This design was run with modified .lib files in place of the original ASAP7 PDK's. Gate delays, capacitances and power were changed (see the excerpt below), so these are not the results of the original ASAP7. The PDK's .lef, .gds and wire RC files are unchanged.

[src/rtl/booth_operand_sequencer.sv]
// booth_operand_sequencer: FIFO-buffered operand issue and result capture around the booth_multiplier core
//   clock/reset           : rising-edge clock, asynchronous active-high reset
//   in_valid/in_ready     : operand pair input (in_word1 multiplicand, in_word2 multiplier)
//   mul_word1/2, mul_start: operands and one-cycle start pulse to the core
//   mul_ready/mul_product : core status and product
//   out_valid/out_ready   : result handshake (out_product, out_error)
//   pending               : FIFO occupancy
//   optional BOOTH_SEQ_TIMEOUT_EN: watchdog that aborts a stuck job with out_error=1
module booth_operand_sequencer #(
  parameter int l_word = 4,
  parameter int fifo_depth = 4,
  parameter int timeout_cycles = 64
) (
  input  logic                       clock,
  input  logic                       reset,
  input  logic                       in_valid,
  output logic                       in_ready,
  input  logic [l_word-1:0]          in_word1,
  input  logic [l_word-1:0]          in_word2,
  output logic [l_word-1:0]          mul_word1,
  output logic [l_word-1:0]          mul_word2,
  output logic                       mul_start,
  input  logic                       mul_ready,
  input  logic [2*l_word-1:0]        mul_product,
  output logic                       out_valid,
  input  logic                       out_ready,
  output logic [2*l_word-1:0]        out_product,
  output logic                       out_error,
  output logic [$clog2(fifo_depth):0] pending
);
  localparam int AW = $clog2(fifo_depth);
  if (fifo_depth < 2 || (fifo_depth & (fifo_depth - 1)) != 0) begin : g_bad_depth
    $error("fifo_depth must be a power of two >= 2");
  end
  if (timeout_cycles < 1) begin : g_bad_timeout
    $error("timeout_cycles must be >= 1");
  end
  typedef enum logic [2:0] {S_IDLE, S_ISSUE, S_WAIT_BUSY, S_WAIT_DONE, S_HOLD} state_t;
  state_t state_q, state_d;
  logic [l_word-1:0] mem1 [fifo_depth];
  logic [l_word-1:0] mem2 [fifo_depth];
  logic [AW-1:0] wr_q, rd_q;
  logic [AW:0] pend_q;
  logic [l_word-1:0] w1_q, w1_d, w2_q, w2_d, head1, head2;
  logic [2*l_word-1:0] prod_q, prod_d;
  logic err_q, err_d;
  logic full, pop, push, waiting, to;
  assign full = pend_q == (AW+1)'(fifo_depth);
  assign pop = state_q == S_IDLE && pend_q != '0;
  // a full FIFO still accepts when the head leaves in the same cycle
  assign in_ready = !full || pop;
  assign push = in_valid && in_ready;
  assign head1 = mem1[rd_q];
  assign head2 = mem2[rd_q];
  assign waiting = state_q == S_WAIT_BUSY || state_q == S_WAIT_DONE;
  assign mul_start = state_q == S_ISSUE;
  assign out_valid = state_q == S_HOLD;
  assign mul_word1 = w1_q;
  assign mul_word2 = w2_q;
  assign out_product = prod_q;
  assign pending = pend_q;
`ifdef BOOTH_SEQ_TIMEOUT_EN
  localparam int TW = $clog2(timeout_cycles + 1);
  logic [TW-1:0] tcnt_q;
  // fires on the timeout_cycles-th wait cycle
  assign to = waiting && tcnt_q == TW'(timeout_cycles - 1);
  assign out_error = err_q;
  always_ff @(posedge clock or posedge reset)
    if (reset) tcnt_q <= '0;
    else tcnt_q <= state_q == S_ISSUE ? '0 : waiting ? tcnt_q + TW'(1) : tcnt_q;
`else
  assign to = 1'b0;
  assign out_error = 1'b0;
`endif
  always_comb begin
    state_d = state_q;
    w1_d = w1_q;
    w2_d = w2_q;
    prod_d = prod_q;
    err_d = err_q;
    case (state_q)
      S_IDLE:
        if (pop) begin
          // the core never drops ready on a zero operand, so bypass it
          if (head1 == '0 || head2 == '0) begin
            prod_d = '0;
            state_d = S_HOLD;
          end else begin
            w1_d = head1;
            w2_d = head2;
            state_d = S_ISSUE;
          end
        end
      S_ISSUE: state_d = S_WAIT_BUSY;
      S_WAIT_BUSY:
        if (to) begin
          prod_d = '0;
          err_d = 1'b1;
          state_d = S_HOLD;
        end else if (!mul_ready) state_d = S_WAIT_DONE;
      S_WAIT_DONE:
        if (mul_ready) begin
          prod_d = mul_product;
          state_d = S_HOLD;
        end else if (to) begin
          prod_d = '0;
          err_d = 1'b1;
          state_d = S_HOLD;
        end
      S_HOLD:
        if (out_ready) begin
          err_d = 1'b0;
          state_d = S_IDLE;
        end
      default: state_d = S_IDLE;
    endcase
  end
  always_ff @(posedge clock or posedge reset)
    if (reset) begin
      state_q <= S_IDLE;
      wr_q <= '0;
      rd_q <= '0;
      pend_q <= '0;
      w1_q <= '0;
      w2_q <= '0;
      prod_q <= '0;
      err_q <= 1'b0;
    end else begin
      state_q <= state_d;
      wr_q <= push ? wr_q + AW'(1) : wr_q;
      rd_q <= pop ? rd_q + AW'(1) : rd_q;
      pend_q <= pend_q + (AW+1)'(push) - (AW+1)'(pop);
      w1_q <= w1_d;
      w2_q <= w2_d;
      prod_q <= prod_d;
      err_q <= err_d;
    end
  always_ff @(posedge clock)
    if (push) begin
      mem1[wr_q] <= in_word1;
      mem2[wr_q] <= in_word2;
    end
endmodule

[config.mk]
export PLATFORM = asap7
export DESIGN_NAME = booth_operand_sequencer
export DESIGN_NICKNAME = d
export VERILOG_FILES = /design/src/rtl/booth_operand_sequencer.sv
export SDC_FILE = /design/constraint.sdc
export NUM_CORES = 1
export LEC_CHECK = 0
export BUFFER_PORTS_ARGS = -buffer_cell BUFx2_ASAP7_75t_R
export CAP_MARGIN = 20
export CELL_PAD_IN_SITES_DETAIL_PLACEMENT = 1
export CELL_PAD_IN_SITES_GLOBAL_PLACEMENT = 1
export CORE_MARGIN = 1
export CORE_UTILIZATION = 50
export CORNER = WC
export DETAILED_ROUTE_END_ITERATION = 12
export PLACE_DENSITY_LB_ADDON = 0.1
export SETUP_SLACK_MARGIN = 50.0
export SLEW_MARGIN = 30
export SYNTH_ARGS = -nofsm -noshare
export SYNTH_HDL_FRONTEND = slang
export SYNTH_SLANG_ARGS = --single-unit
export WC_NLDM_LIB_FILES = /design/modified/asap7sc7p5t_AO_RVT_SS_nldm_211120.lib /design/modified/asap7sc7p5t_INVBUF_RVT_SS_nldm_220122.lib /design/modified/asap7sc7p5t_OA_RVT_SS_nldm_211120.lib /design/modified/asap7sc7p5t_SIMPLE_RVT_SS_nldm_211120.lib /design/modified/asap7sc7p5t_SEQ_RVT_SS_nldm_220123.lib
[constraint.sdc]
# times in ps, capacitances in fF
create_clock -name clock -period 1009 [get_ports clock]
set_input_delay 50.45 -clock clock [delete_from_list [all_inputs] [get_ports clock]]
set_output_delay 50.45 -clock clock [all_outputs]
set_load 0.5 [all_outputs]
[asap7_excerpts/config.mk]
# From asap7/config.mk (excerpt)
# A value set with ?= is a default, which the design's own settings replace.
export DONT_USE_CELLS          = *x1p*_ASAP7* *xp*_ASAP7*
export DONT_USE_CELLS          += SDF* ICG*
export MIN_ROUTING_LAYER       ?= M2
export MIN_CLK_ROUTING_LAYER   ?= M4
export MAX_ROUTING_LAYER       ?= M7
[asap7_excerpts/tech.lef]
# From asap7/lef/asap7_tech_1x_201209.lef (excerpt)
LAYER M2
  TYPE ROUTING ;
  DIRECTION HORIZONTAL ;
  WIDTH 0.018 ;
  PITCH 0.045 0.036 ;
END M2
LAYER M3
  TYPE ROUTING ;
  DIRECTION VERTICAL ;
  PITCH 0.036 ;
  WIDTH 0.018 ;
END M3
LAYER M4
  TYPE ROUTING ;
  DIRECTION HORIZONTAL ;
  PITCH 0.048 ;
  WIDTH 0.024 ;
END M4
LAYER M5
  TYPE ROUTING ;
  DIRECTION VERTICAL ;
  PITCH 0.048 ;
  WIDTH 0.024 ;
END M5
LAYER M6
  TYPE ROUTING ;
  DIRECTION HORIZONTAL ;
  PITCH 0.064 ;
  WIDTH 0.032 ;
END M6
LAYER M7
  TYPE ROUTING ;
  DIRECTION VERTICAL ;
  PITCH 0.064 ;
  WIDTH 0.032 ;
  TYPE ROUTING ;
  DIRECTION VERTICAL ;
END M7
# From asap7/lef/asap7sc7p5t_28_R_1x_220121a.lef (excerpt)
SITE asap7sc7p5t
  CLASS CORE ;
  SIZE 0.054 BY 0.270 ;
END asap7sc7p5t
[asap7_excerpts/setRC.tcl]
# From asap7/setRC.tcl (excerpt)
# kohm/um and fF/um, for estimates until the routed wires are extracted.
set_layer_rc -layer M2 -resistance 4.62311E-02 -capacitance 1.84542E-01
set_layer_rc -layer M3 -resistance 3.63251E-02 -capacitance 1.53955E-01
set_layer_rc -layer M4 -resistance 2.03083E-02 -capacitance 1.89434E-01
set_layer_rc -layer M5 -resistance 1.93005E-02 -capacitance 1.71593E-01
set_layer_rc -layer M6 -resistance 1.18619E-02 -capacitance 1.76146E-01
set_layer_rc -layer M7 -resistance 1.25311E-02 -capacitance 1.47030E-01
set_wire_rc -signal -resistance 3.23151E-02 -capacitance 1.73323E-01
set_wire_rc -clock -resistance 5.13971E-02 -capacitance 1.44549E-01
[asap7_excerpts/modified/cells.lib]
/* modified .lib: these are not the original PDK's values */
/* An excerpt, not the whole library; the values are the modified ones that the flow read. Cells:
   for some kinds of gate, the type with the most instances after synthesis of the first run. Some
   cells of the worst setup path after synthesis of the first run are included. Delay tables are
   given for some arcs of that path, cut to the rows and columns near its slews and loads. Of an
   arc's conditions, only those that set its delay on the path are kept. The other tables are
   samples, cut to their first index points. Units and nominal conditions, the same in each file,
   are given once. Everything else is left out. */
/* /design/modified/asap7sc7p5t_AO_RVT_SS_nldm_211120.lib (modified) */
library (asap7sc7p5t_AO_RVT_SS_nldm_211120) {
  delay_model : table_lookup;
  capacitive_load_unit (1,ff);
  leakage_power_unit : "1pW";
  time_unit : "1ps";
  voltage_unit : "1V";
  nom_voltage : 0.63;
  lu_table_template (delay_template_7x7_x1) {
    variable_1 : input_net_transition;
    variable_2 : total_output_net_capacitance;
  }
  power_lut_template (power_template_7x7_x1) {
    variable_1 : input_transition_time;
    variable_2 : total_output_net_capacitance;
  }
  cell (AO21x1_ASAP7_75t_R) {
    area : 0.08748;
    leakage_power () {
      value : 1946.6;
    }
    pin (Y) {
      direction : output;
      function : "(A1 * A2) + (B)";
      timing () {
        related_pin : "A2";
        timing_sense : positive_unate;
        timing_type : combinational;
        cell_fall (delay_template_7x7_x1) {
          index_1 ("10, 20");
          index_2 ("1.44, 2.88");
          values ( \
            "24.4234, 30.0221", \
            "26.4662, 32.0794" \
          );
        }
      }
      internal_power () {
        related_pin : "B";
        when : "(!A1 * !A2)";
        rise_power (power_template_7x7_x1) {
          index_1 ("5, 10, 20");
          index_2 ("0.72, 1.44");
          values ( \
            "0.0652282, 0.067368", \
            "0.0633388, 0.0655614", \
            "0.0598649, 0.0618314" \
          );
        }
      }
    }
    pin (A1) {
      direction : input;
      capacitance : 0.535086;
    }
    pin (A2) {
      direction : input;
      capacitance : 0.549382;
    }
    pin (B) {
      direction : input;
      capacitance : 0.550307;
    }
  }
}
/* /design/modified/asap7sc7p5t_INVBUF_RVT_SS_nldm_220122.lib (modified) */
library (asap7sc7p5t_INVBUF_RVT_SS_nldm_211120) {
  lu_table_template (delay_template_7x7_x1) {
    variable_1 : input_net_transition;
    variable_2 : total_output_net_capacitance;
  }
  cell (BUFx2_ASAP7_75t_R) {
    area : 0.0729;
    leakage_power () {
      value : 2696.84;
    }
    pin (Y) {
      direction : output;
      function : "A";
      timing () {
        related_pin : "A";
        timing_sense : positive_unate;
        timing_type : combinational;
        cell_rise (delay_template_7x7_x1) {
          index_1 ("5, 10, 20");
          index_2 ("1.44, 2.88, 5.76");
          values ( \
            "25.8715, 31.4871, 41.7273", \
            "27.8825, 33.5231, 43.658", \
            "31.6908, 37.2806, 47.5303" \
          );
        }
      }
    }
    pin (A) {
      direction : input;
      capacitance : 0.633125;
    }
  }
  cell (INVx1_ASAP7_75t_R) {
    area : 0.04374;
    leakage_power () {
      value : 1470.89;
    }
    pin (Y) {
      direction : output;
      function : "!A";
      timing () {
        related_pin : "A";
        timing_sense : negative_unate;
        timing_type : combinational;
        cell_rise (delay_template_7x7_x1) {
          index_1 ("5, 10");
          index_2 ("0.72, 1.44");
          values ( \
            "7.05458, 10.3825", \
            "8.3109, 11.6618" \
          );
        }
      }
    }
    pin (A) {
      direction : input;
      capacitance : 0.711882;
    }
  }
}
/* /design/modified/asap7sc7p5t_OA_RVT_SS_nldm_211120.lib (modified) */
library (asap7sc7p5t_OA_RVT_SS_nldm_211120) {
  lu_table_template (delay_template_7x7_x1) {
    variable_1 : input_net_transition;
    variable_2 : total_output_net_capacitance;
  }
  cell (OA21x2_ASAP7_75t_R) {
    area : 0.10206;
    leakage_power () {
      value : 2745.25;
    }
    pin (Y) {
      direction : output;
      function : "(A1 * B) + (A2 * B)";
      timing () {
        related_pin : "A1";
        timing_sense : positive_unate;
        timing_type : combinational;
        cell_rise (delay_template_7x7_x1) {
          index_1 ("5, 10, 20");
          index_2 ("1.44, 2.88, 5.76");
          values ( \
            "19.6282, 23.3997, 29.9823", \
            "20.6235, 24.4001, 30.9848", \
            "22.8675, 26.6261, 33.2158" \
          );
        }
      }
    }
    pin (A1) {
      direction : input;
      capacitance : 0.497615;
    }
    pin (A2) {
      direction : input;
      capacitance : 0.526636;
    }
    pin (B) {
      direction : input;
      capacitance : 0.51566;
    }
  }
}
/* /design/modified/asap7sc7p5t_SIMPLE_RVT_SS_nldm_211120.lib (modified) */
library (asap7sc7p5t_SIMPLE_RVT_SS_nldm_211120) {
  lu_table_template (delay_template_7x7_x1) {
    variable_1 : input_net_transition;
    variable_2 : total_output_net_capacitance;
  }
  power_lut_template (power_template_7x7_x1) {
    variable_1 : input_transition_time;
    variable_2 : total_output_net_capacitance;
  }
  cell (AND2x4_ASAP7_75t_R) {
    area : 0.1458;
    pin (Y) {
      direction : output;
      function : "(A * B)";
      timing () {
        related_pin : "B";
        timing_sense : positive_unate;
        timing_type : combinational;
        cell_fall (delay_template_7x7_x1) {
          index_1 ("10, 20, 40, 80");
          index_2 ("2.88, 5.76");
          values ( \
            "30.5491, 35.4643", \
            "34.3646, 39.2639", \
            "41.865, 46.6342", \
            "53.3521, 58.5505" \
          );
        }
      }
    }
    pin (A) {
      direction : input;
      capacitance : 0.924229;
    }
    pin (B) {
      direction : input;
      capacitance : 0.887427;
    }
  }
  cell (AND3x1_ASAP7_75t_R) {
    area : 0.08748;
    leakage_power () {
      value : 2970.37;
    }
    pin (Y) {
      direction : output;
      function : "(A * B * C)";
    }
    pin (A) {
      direction : input;
      capacitance : 0.532208;
    }
    pin (B) {
      direction : input;
      capacitance : 0.495799;
    }
    pin (C) {
      direction : input;
      capacitance : 0.495033;
    }
  }
  cell (FAx1_ASAP7_75t_R) {
    area : 0.20412;
    leakage_power () {
      value : 3477.62;
    }
    pin (CON) {
      direction : output;
      function : "(!A * !B) + (!A * !CI) + (!B * !CI)";
      timing () {
        related_pin : "CI";
        timing_sense : negative_unate;
        timing_type : combinational;
        when : "(A * !B)";
        cell_fall (delay_template_7x7_x1) {
          index_1 ("20, 40");
          index_2 ("0.72, 1.44");
          values ( \
            "17.4169, 21.9567", \
            "22.1759, 26.7809" \
          );
        }
      }
    }
    pin (SN) {
      direction : output;
      function : "(A * B * !CI) + (A * !B * CI) + (!A * B * CI) + (!A * !B * !CI)";
    }
    pin (A) {
      direction : input;
      capacitance : 2.32036;
    }
    pin (B) {
      direction : input;
      capacitance : 2.53888;
    }
    pin (CI) {
      direction : input;
      capacitance : 1.92662;
    }
  }
  cell (NAND2x1_ASAP7_75t_R) {
    area : 0.08748;
    leakage_power () {
      value : 1315.67;
    }
    pin (Y) {
      direction : output;
      function : "(!A) + (!B)";
      timing () {
        related_pin : "B";
        timing_sense : negative_unate;
        timing_type : combinational;
        cell_rise (delay_template_7x7_x1) {
          index_1 ("10, 20, 40");
          index_2 ("0.72, 1.44, 2.88");
          values ( \
            "8.09744, 10.9697, 16.4505", \
            "10.1778, 12.9454, 18.4828", \
            "13.4012, 17.0449, 22.749" \
          );
        }
      }
      internal_power () {
        related_pin : "B";
        rise_power (power_template_7x7_x1) {
          index_1 ("5, 10, 20");
          index_2 ("0.72, 1.44");
          values ( \
            "0.159479, 0.164467", \
            "0.152929, 0.159175", \
            "0.147843, 0.151212" \
          );
        }
      }
    }
    pin (A) {
      direction : input;
      capacitance : 1.13763;
    }
    pin (B) {
      direction : input;
      capacitance : 1.13707;
    }
  }
  cell (NOR2x1_ASAP7_75t_R) {
    area : 0.08748;
    leakage_power () {
      value : 1609.51;
    }
    pin (Y) {
      direction : output;
      function : "(!A * !B)";
      timing () {
        related_pin : "A";
        timing_sense : negative_unate;
        timing_type : combinational;
        cell_rise (delay_template_7x7_x1) {
          index_1 ("5, 10, 20");
          index_2 ("0.72, 1.44");
          values ( \
            "9.2035, 12.2726", \
            "10.2807, 13.3725", \
            "12.1455, 15.2604" \
          );
        }
      }
    }
    pin (A) {
      direction : input;
      capacitance : 1.32569;
    }
    pin (B) {
      direction : input;
      capacitance : 1.34747;
    }
  }
  cell (OR4x1_ASAP7_75t_R) {
    area : 0.10206;
    leakage_power () {
      value : 2117.55;
    }
    pin (Y) {
      direction : output;
      function : "(A) + (B) + (C) + (D)";
    }
    pin (A) {
      direction : input;
      capacitance : 0.581687;
    }
    pin (B) {
      direction : input;
      capacitance : 0.535374;
    }
    pin (C) {
      direction : input;
      capacitance : 0.531146;
    }
    pin (D) {
      direction : input;
      capacitance : 0.551193;
    }
  }
  cell (OR4x2_ASAP7_75t_R) {
    area : 0.11664;
    pin (Y) {
      direction : output;
      function : "(A) + (B) + (C) + (D)";
      timing () {
        related_pin : "D";
        timing_sense : positive_unate;
        timing_type : combinational;
        cell_fall (delay_template_7x7_x1) {
          index_1 ("10, 20, 40, 80");
          index_2 ("1.44, 2.88");
          values ( \
            "53.718, 59.2236", \
            "55.1079, 60.6085", \
            "57.4539, 62.9487", \
            "61.7821, 67.2802" \
          );
        }
      }
    }
    pin (A) {
      direction : input;
      capacitance : 0.580025;
    }
    pin (B) {
      direction : input;
      capacitance : 0.533156;
    }
    pin (C) {
      direction : input;
      capacitance : 0.530666;
    }
    pin (D) {
      direction : input;
      capacitance : 0.549449;
    }
  }
  cell (TIEHIx1_ASAP7_75t_R) {
    area : 0.04374;
    leakage_power () {
      value : 2.05391;
    }
    pin (H) {
      direction : output;
      function : "1";
    }
  }
  cell (XNOR2x2_ASAP7_75t_R) {
    area : 0.16038;
    leakage_power () {
      value : 4952.74;
    }
    pin (Y) {
      direction : output;
      function : "(A * B) + (!A * !B)";
      timing () {
        related_pin : "B";
        timing_sense : negative_unate;
        timing_type : combinational;
        when : "!A";
        cell_rise (delay_template_7x7_x1) {
          index_1 ("10, 20");
          index_2 ("1.44, 2.88, 5.76");
          values ( \
            "42.0658, 47.0938, 56.3316", \
            "44.9097, 49.9299, 59.1897" \
          );
        }
      }
    }
    pin (A) {
      direction : input;
      capacitance : 0.884147;
    }
    pin (B) {
      direction : input;
      capacitance : 0.841615;
    }
  }
}
/* /design/modified/asap7sc7p5t_SEQ_RVT_SS_nldm_220123.lib (modified) */
library (asap7sc7p5t_SEQ_RVT_SS_nldm_220123) {
  lu_table_template (delay_template_7x7) {
    variable_1 : input_net_transition;
    variable_2 : total_output_net_capacitance;
  }
  power_lut_template (passive_power_template_7x1) {
    variable_1 : input_transition_time;
  }
  cell (DFFASRHQNx1_ASAP7_75t_R) {
    area : 0.37908;
    pin (QN) {
      direction : output;
      function : "IQN";
      timing () {
        related_pin : "CLK";
        timing_sense : non_unate;
        timing_type : rising_edge;
        cell_fall (delay_template_7x7) {
          index_1 ("5, 10, 20");
          index_2 ("1.44, 2.88, 5.76");
          values ( \
            "97.7713, 113.244, 135.644", \
            "99.7912, 115.268, 137.652", \
            "103.8, 119.282, 141.676" \
          );
        }
      }
    }
    pin (CLK) {
      direction : input;
      capacitance : 0.642293;
    }
    pin (D) {
      direction : input;
      capacitance : 0.78116;
    }
    pin (RESETN) {
      direction : input;
      capacitance : 1.04196;
    }
    pin (SETN) {
      direction : input;
      capacitance : 1.51909;
    }
    ff (IQN,IQNN) {
      clear : "!SETN";
      clocked_on : "CLK";
      next_state : "!D";
      preset : "!RESETN";
    }
  }
  cell (DFFHQNx1_ASAP7_75t_R) {
    area : 0.2916;
    leakage_power () {
      value : 4659.4;
    }
    pin (QN) {
      direction : output;
      function : "IQN";
    }
    pin (CLK) {
      direction : input;
      capacitance : 0.661024;
      internal_power () {
        when : "(!D * !QN)";
        fall_power (passive_power_template_7x1) {
          index_1 ("5, 10, 20");
          values ( \
            "0.361042, 0.359359, 0.356082" \
          );
        }
      }
    }
    pin (D) {
      direction : input;
      capacitance : 0.776594;
    }
    ff (IQN,IQNN) {
      clocked_on : "CLK";
      next_state : "!D";
    }
  }
}
# results with the modified .lib
### The excerpt's cells in the synthesized netlist of the first run

Instances and area:

| cell type | number | area of all instances (um^2) |
|---|---|---|
| INVx1 | 43 | 1.881 |
| DFFHQNx1 | 32 | 9.331 |
| NAND2x1 | 32 | 2.799 |
| AO21x1 | 30 | 2.624 |
| DFFASRHQNx1 | 26 | 9.856 |
| OA21x2 | 24 | 2.449 |
| NOR2x1 | 22 | 1.925 |
| BUFx2 | 7 | 0.510 |
| XNOR2x2 | 6 | 0.962 |
| AND3x1 | 6 | 0.525 |
| OR4x1 | 4 | 0.408 |
| FAx1 | 1 | 0.204 |
| AND2x4 | 1 | 0.146 |
| OR4x2 | 1 | 0.117 |
| TIEHIx1 | 1 | 0.044 |
| types not in the excerpt (16) | 59 | 7.567 |
| all cells | 295 | 41.349 |

### Worst setup path after synthesis of the first run, arc by arc

Ideal clock, no wire load.

| launch | value |
|---|---|
| path type | flip-flop to flip-flop |
| launch clock arrival | 0.0 ps |

Arc by arc:

| cell type | arc | edge in and out | input slew (ps) | fanout | output load (fF) | arc delay (ps) | output arrival (ps) |
|---|---|---|---|---|---|---|---|
| DFFASRHQNx1 | CLK -> QN | rise -> fall | 0.0 | 8 | 5.64 | 132.7 | 132.7 |
| AND3x2 | A -> Y | fall -> fall | 93.6 | 4 | 2.81 | 55.8 | 188.5 |
| OR4x2 | D -> Y | fall -> fall | 24.4 | 3 | 1.87 | 57.3 | 245.8 |
| AND2x4 | B -> Y | fall -> fall | 22.8 | 5 | 3.65 | 36.7 | 282.5 |
| AO21x1 | A2 -> Y | fall -> fall | 17.9 | 2 | 1.90 | 27.8 | 310.3 |
| NAND2x1 | B -> Y | fall -> rise | 18.9 | 1 | 1.92 | 14.6 | 324.9 |
| FAx1 | CI -> CON | rise -> fall | 22.9 | 1 | 0.88 | 19.1 | 344.0 |
| XNOR2x2 | A -> Y | fall -> fall | 27.7 | 1 | 0.76 | 42.1 | 386.1 |
| XNOR2x2 | B -> Y | fall -> rise | 15.3 | 1 | 0.78 | 41.3 | 427.3 |

| at the end point | value |
|---|---|
| arrival time | 427.3 ps |
| data required time | 971.4 ps |
| slack | 544.1 ps |

# results with the modified .lib
==> results.md, run 1 <==
Placement:
- The post-detailed-placement cell area is 45.49 µm².
- Detailed placement ended at an HPWL of 534.4 µm.
- The placed instance count is 414.
- At the end of routability-driven placement, the weighted congestion stood at 0.5307.
- Port buffering added 42 buffers.

Setup path:
- The delay of the slowest critical-path stage is 164 ps.
- The arrival time at the worst endpoint is 587 ps.
- Walking the worst path, the cells encountered are AND3x2 > OR4x2 > AND2x4 > AO21x1 > NAND2x1 > FAx1 > XNOR2x2 > XNOR2x2.
- The kind of cell with the highest combined delay along the critical path is simple AND/OR/NAND/NOR gates.
- The type of the worst setup path is register to register.
- Among all stages on the critical path, the largest delay is contributed by DFFASRHQNx1.
- STA classifies the critical path endpoint as a register.
- The worst setup path is launched from a register.
- The largest fanout on the critical path is 8.
- Among the stages of the critical path, the cell type that occurs most often is XNOR2x2.
- The buffers plus inverters on the worst setup path is 0.
- The critical path required time is 1100 ps.

Detailed routing:
- The routed wire length is 762 µm.
- The routed design uses 46 µm of M4 wire.
- The detailed router's first-iteration violation count is 51.
- Detailed routing inserted a total of 2877 vias.
- The M2 routed wirelength after detailed routing is 337 µm.
- The length of routed M3 wiring is 356 µm.
- The detail-routed net length per standard cell is 1.618 µm.
- The total iterations of the first detailed-routing run is 4.
- The count of nets left with antenna violations once routing finished came out at 0.
- The DRC violations left is 0.
- The average vias per placed instance is 6.108.

GRT:
- The remaining global-route overflow is 0.
- The maximum number of pins on one net before global-route repair is 35.
- The via count of the first global-routing pass was 2807.
- The global routing usage summed across all routing layers is 7.920%.
- The first global-routing pass estimated 1.268 mm of wire.

Synthesis:
- The synthesis-stage register bit count is 58.
- By instance count, the leading cell after synthesis is INVx1.
- After synthesis the cells add up to 41.35 µm².
- Sorting the synthesized cells by area gives the leading types as DFFASRHQNx1 (24%), DFFHQNx1 (23%), NAND2x1 (6.8%).
- The post-synthesis sequential area ratio is 46.40%.
- The average instance area after synthesis is 0.1402 µm².
- For this run, the leading register cell type out of synthesis is DFFHQNx1.
- For this run, asynchronously set or reset flops after synthesis account for 44.83%.
- In the synthesized netlist, the number of instances is 295.
- The share of synthesized area in the top cell type comes to 23.84%.
- Ranked by instance count, the synthesized netlist is headed by INVx1 (43), DFFHQNx1 (32), NAND2x1 (32).
- The cell type with the highest aggregate area in the netlist is DFFASRHQNx1.
- The distinct cell type count of the synthesized netlist is 31.
- For this run, the number of Yosys warnings is 1.

Clock tree:
- The cell sitting at the root of the clock tree is a BUFx2.
- The clock latency on the worst-skew pair is 116 ps.
- TritonCTS created 9 clock buffers.
- The sink count of the clock tree is 58.
- The clock tree from TritonCTS is built.
- The clock-pin slew on the worst setup and hold paths is 75 ps.
- The number of gates resized after CTS was 0.
- The buffer count from post-CTS setup fixing is 0.
- The maximum clock path buffer count is 2.
- The H-tree was split into 3 levels.

STA:
- Setup repair after global routing left no endpoint under its margin.
- After routing, the total negative slack on setup checks comes to 0 ps.
- The largest clock skew in the final design is 17.16 ps.
- The minimum clock period is 496.1 ps.
- Setup violations remaining at the end of the flow were counted as 0.
- The final period utilization is 49.16%.
- Hold is met by 7.205 ps.
- The relative max-transition margin is 41.08%.
- The count of endpoints failing hold in the final timing report was 0.
- Derived from the worst setup path, the maximum achievable clock frequency is 2.016 GHz.
- The max-slew violation count is 0.
- For the pin with the worst max-slew slack, the measured transition is 188.5 ps.

Floorplan:
- The number of ports placed on the die boundary is 44.
- In this run the standard cell core region covers 80.35 µm².
- From bottom edge to top edge, the die measures 11.09 µm.
- The die covers 123.1 µm².
- The width of the chip is 11.09 µm.
- For this configuration, the core starts out at a cell density of 51.46%.
- In this run the core area contains 33 standard-cell rows.

Layout:
- The post-route cell area is 49.78 µm².
- The fraction of layout cells with a size suffix above 1 is 40.25%.
- For this run, the post-layout net count is 422.
- The number of filler instances in the final layout is 632.
- Compared with the post-synthesis result, the final layout area differs by 20.38%.
- The number of diodes is 0.
- For this run, the number of standard cells in the final layout without fillers is 471.

Pwr:
- In this run the static leakage power is 666.3 nW.
- The total power is 321.3 µW.
- For this design the ratio of total power to cell area is 6455 nW/µm².
- VDD sags by at most 0.001548 V.

Min path:
- The worst min-delay path category is primary input to register.

Run status:
- The flow ran to the end, and the final reports show no timing, DRC or antenna violations.

Job:
- Across the run, the number of max-cap violations was 0.
final cells by class:
class	instances	area [µm²]	area share, %
tie	27	1.181	2.373
sequential	58	19.19	38.55
tap	66	1.925	3.866
multi-input combinational	176	18.08	36.32
clock buffer	12	1.021	2.050
clock inverter	4	0.2770	0.5565
inverter	43	1.881	3.779
timing repair buffer	85	6.226	12.51
logic make-up after synthesis:
logic type      Yosys count  share of synthesized area, %
other cells               2                        0.2116
compound gates           90                         23.38
buf+inv                  59                         9.661
simple gates             78                         17.14
flops                    58                         46.40
xor+xnor                  7                         2.715
fa+ha+maj                 1                        0.4937
flip-flops by register name (all words and copies together), names as in the netlist:
register,cells
state_q,3
pending,3
mem2,16
mem1,16
wr_q,2
mul_word2,4
out_product,8
rd_q,2
mul_word1,4
placed cells by master, fill, tap and decap left out, types with 4 or more instances in the layout:
cell	n
OR4x1	4
AO21x2	4
NOR2x1	22
DFFHQNx1	32
TIEHIx1	26
DFFASRHQNx1	26
NAND2x1	32
BUFx2	93
AO21x1	30
AO22x1	8
AND3x1	6
AOI21x1	5
XNOR2x2	6
INVx1	43
OR3x1	4
OA21x2	24
OA211x2	15
metrics by stage:
step                      util, %  worst slack [ps]
after floorplan                 -             544.1
after global placement      56.58             525.5
after detailed placement    56.61             518.6
after global routing        61.95             502.8
after CTS                   61.77             514.4
final                       61.95             512.9
worst reg2reg max path, stage by stage, from the launching register on:
cell,delay [ps]
DFFASRHQNx1,164
AND3x2,66
OR4x2,60
AND2x4,38
AO21x1,29
NAND2x1,15
FAx1,20
XNOR2x2,43
XNOR2x2,42
routing by layer:
layer	part of all wire, %	vias up	global-route usage [%]
M5	2.8	0	2.560
M3	47	114	15.88
M1	-	1150	-
M2	44	1582	17.85
M4	6.0	31	2.365
M6	0	0	0
M7	0	-	0
final timing paths:
kind,cells past startpoint,end,startpoint,slack (ps)
worst max-delay path,8,pending[2],state_q[1],513
worst min-delay path,4,mem1[0][3],in_word1[3],7
worst max register to register,8,pending[2],state_q[1],513
worst min register to register,1,mul_word1[3],mul_word1[3],85
max in group asynchronous,4,rd_q[1],reset,930
min in group asynchronous,4,mul_word2[2],reset,11
repair_timing:
| action | 4_1_cts | 5_1_grt |
|---|---|---|
| hold buffers | 39 | 2 |
| endpoints found under the hold margin | 70 | 2 |
| setup endpoints to repair | 0 | 0 |
where the power goes:
| group | switching, mW | internal [mW] |
|---|---|---|
| Sequential | 0.0235 | 0.0810 |
| Combinational | 0.0812 | 0.0934 |
| Clock | 0.0256 | 0.0159 |
| Total | 0.130 | 0.190 |
Note: power is estimated with default switching activity, not from simulation.
==> inputs of run 2 (changes only) <==
- ABC_AREA: unset -> 1
- CORE_UTILIZATION: 50 -> 42
- clock period: 1009 -> 403 ps (I/O delays scaled with it)
# results with the modified .lib
==> run 2 against run 1 <==
Against the previous run: the flow now finishes with violations (negative setup slack); combinational power rose to 3.7 times the previous value; sequential share of layout area shrank 8.5 points; clock skew fell by 4.1 ps; core utilization is 4.7 points lower; via count grew 25%; clock power increased to 3.1 times the previous value; register-to-register slack worse by 510 ps; first-iteration DRC count fell by 43%; count of clock-buffer cells in the layout up 1; synthesized cell count up 21%; global-route usage increased by 0.27 points; power rose to 3.2 times the previous value; highest routed layer unchanged.
==> results.md, run 2 <==
Synthesis:
- After synthesis, flip-flops and latches occupy 40.44% of the total area.
- The synthesis-stage register bit count is 58.
- The cell with the most instances after synthesis is OAI21x1.
- The number of warnings issued by yosys is 1.
- The main flop type after synthesis is DFFHQNx1.
- The fraction of synthesis flops using an asynchronous set or reset pin is 44.83%.
- Of all cell types, the one taking the most synthesized area is DFFASRHQNx1.
- The distinct cell type count of the synthesized netlist is 28.
- The synthesized netlist cell count is 357.
- Each instance of the synthesized netlist takes up on average 0.1329 µm².
- Ranked by total cell area, the synthesized netlist is headed by DFFASRHQNx1 (21%), OAI21x1 (21%), DFFHQNx1 (20%).
- The combined area of all synthesized cells is 47.44 µm².
- The top cell type by area accounts for 20.77% of the synthesized area.
- Ranked by instance count, the synthesized netlist is headed by OAI21x1 (84), INVx1 (73), NAND2x1 (45).

Floorplan:
- Pin placement for this block handled 44 I/O pins.
- The die is 12.63 µm tall.
- Once the floorplan was initialized, standard cells occupied 42.57% of the core.
- Measured along the x axis, the die boundary spans 12.63 µm.
- The floorplan has 39 rows.
- The area inside the core boundary is 111.5 µm².
- The area of the die is 159.5 µm².

GRT:
- The global routing usage summed across all routing layers is 8.195%.
- The global-route wire length before repair is 1.670 mm.
- The remaining global-route overflow is 0.
- The maximum number of pins on one net before global-route repair is 27.
- The via count of the first global-routing pass is 3497.

STA:
- Static timing analysis puts the maximum clock frequency at 2.480 GHz.
- The count of endpoints failing hold in the final timing report came to 0.
- Setup repair after global routing could not meet its margin everywhere.
- The post-route worst setup slack is -0.3000 ps.
- The relative max-transition margin is 43.33%.
- The largest clock skew in the final design is 13.08 ps.
- Setup total negative slack on the finished layout was measured at -0.5425 ps.
- The final setup violation count is 3.
- For the pin with the worst max-slew slack, the measured transition is 181.4 ps.
- The final period utilization is 100.1%.
- The max-slew violation count was 0.
- Hold timing on the final database bottoms out at a slack of 9.565 ps.
- The minimum clock period is 403.3 ps.

Setup path:
- The slowest stage of the critical path belongs to the cell DFFASRHQNx1.
- The largest fanout on the critical path is 17.
- The endpoint type of the worst setup path is a register.
- STA classifies the critical path startpoint as a register.
- The worst setup path is of the register to register kind.
- The critical path required time is 483 ps.
- STA puts the critical path data arrival time at 484 ps.
- Together, buffers and inverters on the worst path number 2.
- For this run, the slowest stage of the critical path takes 119 ps.
- The cell family contributing the most delay on the critical path is simple AND/OR/NAND/NOR gates.
- The critical path goes through BUFx10 > INVx11 > NOR2x1 > OAI22x1 > NAND2x1 > NOR2x1 > NOR2x2 > NAND2x2 > NAND2x1 > NAND2x2.

Detailed routing:
- The detailed router's first-iteration violation count is 29.
- The detail route stage leaves a number of antenna-violating nets equal to 0.
- Summed over all nets, wire length on M4 after detailed routing comes to 41 µm.
- The M2 routed wirelength after detailed routing is 411 µm.
- In the detailed route, the total length drawn on M3 is 575 µm.
- After detailed routing, the average wire length per cell comes to 1.710 µm.
- The highest signal layer in the routed design is M5.
- For this block, the routed nets add up to 1.055 mm of wire.
- The number of vias in the routed layout is 3603.
- The average vias per placed instance is 5.840.
- Before antenna repair, the detailed router went through 2 iterations.
- The DRC violations left is 0.

Layout:
- Of the cells placed in the final design, the portion with a size suffix greater than 1 is 41.00%.
- After the last flow step, the layout net total stands at 556.
- The multi-input combinational cells in the finished layout cover a total of 23.44 µm².
- Leaving out fill and tap cells, the most frequent cells in the layout are BUFx2 (137), OAI21x1 (84), INVx1 (64), NAND2x1 (42), DFFHQNx1 (32).
- Leaving out fill and tap cells, the most frequent cell in the layout is BUFx2.
- The number of diodes is 0.
- The number of filler instances in the final layout is 852.
- Summing all non-filler instances in the final layout gives an area of 63.85 µm².
- The area occupied by registers is 19.19 µm².
- The synthesis-to-layout area growth is 34.57%.

Placement:
- Buffers placed on the I/O ports in this run total 42.
- Routability-driven placement finished with a final weighted congestion of 0.5117.
- The post-placement worst setup slack is 5.655 ps.
- Detailed placement finished with a half-perimeter wire length of 640.2 µm.
- Summing all placed instances gives a cell area of 54.16 µm².

Clock tree:
- TritonCTS built the clock tree.
- The maximum clock path buffer count is 2.
- Counting the buffers created by CTS gives 9.
- After clock tree synthesis, the clock-pin slew on the worst setup and hold paths is 65 ps.
- Clock tree synthesis selected as its root buffer the cell BUFx2.
- For this design, the sink count on the clock tree is 58.
- The clock latency on the worst-skew pair is 113 ps.
- The number of levels in the clock H-tree is 3.

Pwr:
- For this design the ratio of total power to cell area is 16030 nW/µm².
- The static leakage power is 917.4 nW.
- The worst-case IR drop observed on VDD is 0.006408 V.
- The completed layout was analyzed and its total power is 1.024 mW.

Job:
- The number of max-capacitance violations reported is 0.

Run status:
- The final reports fail on negative setup slack.
- The run finished, with violations left.

Min path:
- In this run the worst hold path is classified as primary input to register.
==> run 2: cell families after synthesis <==
group / count (synthesis) / synth area share, %
buffers and inverters: 93 / 11.62
flip-flops: 58 / 40.44
XOR/XNOR: 7 / 2.366
other: 2 / 0.1844
AO/OA/AOI/OAI: 103 / 25.57
AND/OR/NAND/NOR: 93 / 19.39
adder cells (fa/ha/maj): 1 / 0.4302
==> run 2: layer usage <==
| metal | GRT usage, % | vias up |
|---|---|---|
| M7 | 0 | - |
| M6 | 0 | 0 |
| M5 | 2.752 | 0 |
| M4 | 1.505 | 33 |
| M3 | 17.91 | 129 |
| M2 | 17.51 | 2005 |
| M1 | - | 1436 |
==> run 2: metrics by stage <==
| stage | util, % | std cells |
|---|---|---|
| floorplan | - | 382 |
| detailed placement | 48.60 | 510 |
| finish | 57.29 | 617 |
| global placement | 48.60 | 510 |
| global route | 57.29 | 617 |
| CTS | 56.23 | 605 |
==> run 2: tightest hold or removal path, stage by stage <==
cell	delay (ps)
BUFx2	25
BUFx2	28
BUFx2	29
BUFx2	31
OA21x2	23
==> run 2: cell type report <==
| class | count | area share [%] |
|---|---|---|
| timing repair buffer | 154 | 19.27 |
| tap | 78 | 3.562 |
| clock buffer | 13 | 2.306 |
| sequential | 58 | 30.05 |
| inverter | 78 | 5.960 |
| multi-input combinational | 206 | 36.72 |
| tie | 27 | 1.850 |
| clock inverter | 3 | 0.2740 |
==> run 2: timing repair <==
item	CTS	global route
setup endpoints to repair	58	58
setup buffers	11	8
endpoints found under the hold margin	73	3
hold buffers	67	3
cloned	1	1
pin swaps	8	14
gates resized for setup	37	10
==> run 2: power by group <==
group / total (mW) / switching [mW] / internal, mW
Clock: 0.129 / 0.0656 / 0.0635
Combinational: 0.651 / 0.366 / 0.284
Sequential: 0.244 / 0.0482 / 0.195
Total: 1.02 / 0.479 / 0.543
==> run 2: final timing paths <==
| path | slack, ps | to | startpoint | cells after the start |
|---|---|---|---|---|
| setup / recovery | -0.3 | mul_word2[1] | rd_q[1] | 10 |
| hold / removal | 10 | mem2[0][1] | in_word2[1] | 5 |
| setup reg to reg | -0.3 | mul_word2[1] | rd_q[1] | 10 |
| hold reg to reg | 85 | out_product[7] | out_product[7] | 3 |
| max in group asynchronous | 323 | wr_q[1] | reset | 5 |
| min in group asynchronous | 19 | mul_word2[2] | reset | 5 |
==> inputs of run 3 (changes only) <==
==> constraint.sdc (replaced) <==
# times in ps, capacitances in fF
create_clock -name clock -period 403 [get_ports clock]
set_input_delay 40.3 -clock clock [delete_from_list [all_inputs] [get_ports clock]]
set_output_delay 40.3 -clock clock [all_outputs]
set_load 0.5 [all_outputs]
# results with the modified .lib
==> run 3 against run 2 <==
Against the previous run: the flow still finishes with violations (negative setup slack); maximum frequency down 4.0%; via count down 5.1%; combinational power down 2%; power down 1.1%; sequential power about the same; non-clock buffer count down 18; critical path type is now register to output pin; largest cell class unchanged.
==> results.md, run 3 (synthesis gave the netlist of run 2 again) <==
Layout:
- The library cells used most frequently in the layout, excluding fill and tap cells, are BUFx2 (117), OAI21x1 (84), INVx1 (65), NAND2x1 (42), DFFHQNx1 (32).
- Summing all multi-input logic gate instances after layout gives 23.39 µm².
- Cells with a size suffix above 1 make up 38.77% of the layout.
- The area occupied by registers is 19.19 µm².
- The number of nets in the layout is 538.
- The number of filler instances in the final layout is 846.
- The synthesis-to-layout area growth is 31.72%.
- The library cell used most frequently in the layout, excluding fill and tap cells, is BUFx2.
- The number of diodes is 0.
- The utilization after layout is 56.07%.

STA:
- The count of endpoints failing hold in the final timing report is 0.
- Setup repair after global routing could not meet its margin everywhere.
- The slew at the pin closest to its max-slew limit is 179.2 ps.
- The maximum clock frequency is 2.379 GHz.
- The minimum clock period is 420.3 ps.
- Clock skew on the completed layout was measured at 12.08 ps.
- The final setup violation count is 3.
- The final period utilization is 104.3%.
- The max-slew violation count is 0.
- Setup slack on the critical path of the routed design comes to -17.32 ps.
- The worst pin sits at a relative slew slack of 43.99%.

Placement:
- The total half-perimeter wirelength after legalization and detailed placement is 640.2 µm.
- The post-placement worst setup slack is 5.655 ps.
- The number of port buffers is 42.
- Routability-driven placement finished with a final weighted congestion of 0.5117.

GRT:
- The maximum number of pins on one net before global-route repair is 27.
- The global routing usage summed across all routing layers is 7.825%.
- The first global-routing pass estimated 1.606 mm of wire.
- The via count of the first global-routing pass is 3420.
- After global routing the overflow that remains totals 0.

Setup path:
- The endpoint type of the worst setup path is an output pin.
- The largest fanout on the critical path is 2.
- STA classifies the critical path startpoint as a register.
- The termination of the worst setup path is in_ready.
- The worst setup path is of the register to output pin kind.
- The startpoint of the most critical register-to-register path is pending[0].
- Setup slack on the worst reg-to-reg path comes out at 0.9 ps.
- STA puts the critical path data required time at 363 ps.
- The largest single stage delay on the critical path is 115 ps.
- Data on the critical path arrives at its endpoint at 380 ps.
- The critical path goes through BUFx3 > AND3x2 > BUFx3 > NAND2x1 > BUFx2.
- The startpoint of the worst setup timing path is pending[0].
- The logic depth of the worst register-to-register path is 9.
- The largest individual stage delay along the critical path comes from the cell DFFASRHQNx1.
- The capture point of the worst reg-to-reg path is pending[2].
- By instance count, the cell type seen most on the critical path is BUFx3.

Clock tree:
- The number of levels in the clock H-tree is 3.
- The root buffer cell chosen for the clock tree is BUFx2.
- Clock tree synthesis inserted a total of 9 buffers.
- The tree built by TritonCTS fans out to 58 sinks.
- No sink is reached through more buffers than the 2 on the longest clock path.
- After clock tree synthesis, the clock-pin slew on the worst setup and hold paths is 65 ps.
- TritonCTS built the clock tree.
- For the worst-skew pair, the clock arrives at the later sink with an insertion delay of 113 ps.

Pwr:
- The static leakage power is 890.3 nW.
- Across the VDD grid, the largest voltage drop is 0.006182 V.
- The ratio of total power to cell area is 16210 nW/µm².

Detailed routing:
- The average vias per placed instance is 5.711.
- The DRC violations left is 0.
- In this run the remaining antenna-violating nets after routing total 0.
- The detail-routed net length per standard cell is 1.633 µm.
- The detailed router's first-iteration violation count is 43.
- Summed over all layers, the routed wires come to 978 µm.
- The total iterations of the first detailed-routing run is 4.
- The routed layout has 3421 vias.
- Wire segments on M4 add up to 40 µm in the final route.
- The length of routed M3 wiring is 515 µm.
- The M2 routed wirelength after detailed routing is 391 µm.

Run status:
- The run finished, with violations left.
- The final reports fail on negative setup slack.

Floorplan:
- The total number of placement rows is 39.
- The chip height is 12.63 µm.
- In this run the count of I/O pins placed on the die edge is 44.
- After floorplanning, the core was sized to cover 111.5 µm².
- The width of the chip is 12.63 µm.
- The floorplan step defined a die boundary enclosing 159.5 µm².
- The starting density of the core is 42.57%.

Job:
- The number of max-capacitance violations reported is 0.

Min path:
- The worst min-delay path category is primary input to async pin.
-- run 3: cell types whose count changed in the layout (fill, tap and decap cells not counted) --
cell,delta
NOR2x2,+1
AND3x1,+1
BUFx3,+2
AND3x4,-1
INVx2,-1
BUFx2,-20
INVx1,+1
NOR2x1,-1
-- run 3: layer usage --
| layer | vias up | GRT usage (%) | part of all wire, % |
|---|---|---|---|
| M5 | 0 | 2.854 | 3.2 |
| M7 | - | 0 | 0 |
| M1 | 1400 | - | - |
| M2 | 1883 | 17.07 | 40 |
| M6 | 0 | 0 | 0 |
| M4 | 38 | 1.505 | 4.1 |
| M3 | 100 | 16.59 | 53 |
-- run 3: cell type report --
| cell class | instances | area share, % |
|---|---|---|
| inverters | 78 | 6.066 |
| tie cells | 27 | 1.890 |
| clock inverters | 3 | 0.2800 |
| clock buffers | 13 | 2.357 |
| flip-flops and latches | 58 | 30.70 |
| multi-input cells | 206 | 37.42 |
| repair buffers | 136 | 17.64 |
| well taps | 78 | 3.640 |
-- run 3: stage by stage --
| stage | instance area, µm² | TNS, ps | hold WS (ps) | power (mW) | std cells |
|---|---|---|---|---|---|
| 3_5_place_dp | 54.16 | 0 | 66.23 | 0.8188 | 510 |
| 4_1_cts | 61.91 | -18.26 | 4.973 | 1.004 | 594 |
| 5_1_grt | 62.49 | -149.5 | 1.272 | 1.058 | 599 |
| 6_report | 62.49 | -22.76 | 8.912 | 1.013 | 599 |
| 3_3_place_gp | 54.16 | 0 | 65.83 | 0.8143 | 510 |
| 2_1_floorplan | 48.62 | 0 | 37.49 | 0.7289 | 382 |
-- run 3: worst max-delay path: cells and delay by family (launching register included) --
| family | cells | cell delay, ps |
|---|---|---|
| DFF | 1 | 115 |
| and+or+nand+nor | 2 | 56 |
| buffers and inverters | 3 | 97 |
-- run 3: timing repair --
item | in CTS | in global routing
gates cloned | 2 | 0
endpoints found under the setup margin | 58 | 58
setup buffers | 10 | 5
endpoints found under the hold margin | 70 | 0
gates resized for setup | 38 | 6
hold buffers | 56 | 0
pin swaps | 24 | 8
-- run 3: worst min path at each step --
stage,cells after the start,end,slack (ps)
floorplan,2,out_product[0],37
global placement,3,out_product[7],66
detailed placement,3,out_product[1],66
CTS,4,mul_word2[0],5
global route,7,state_q[1],1
finish,4,mul_word2[0],9
-- run 3: where the power goes --
group / internal (mW) / switching, mW / total, mW
sequential: 0.195 / 0.0491 / 0.245
clock: 0.0635 / 0.0646 / 0.128
combinational: 0.280 / 0.360 / 0.640
total: 0.538 / 0.473 / 1.01
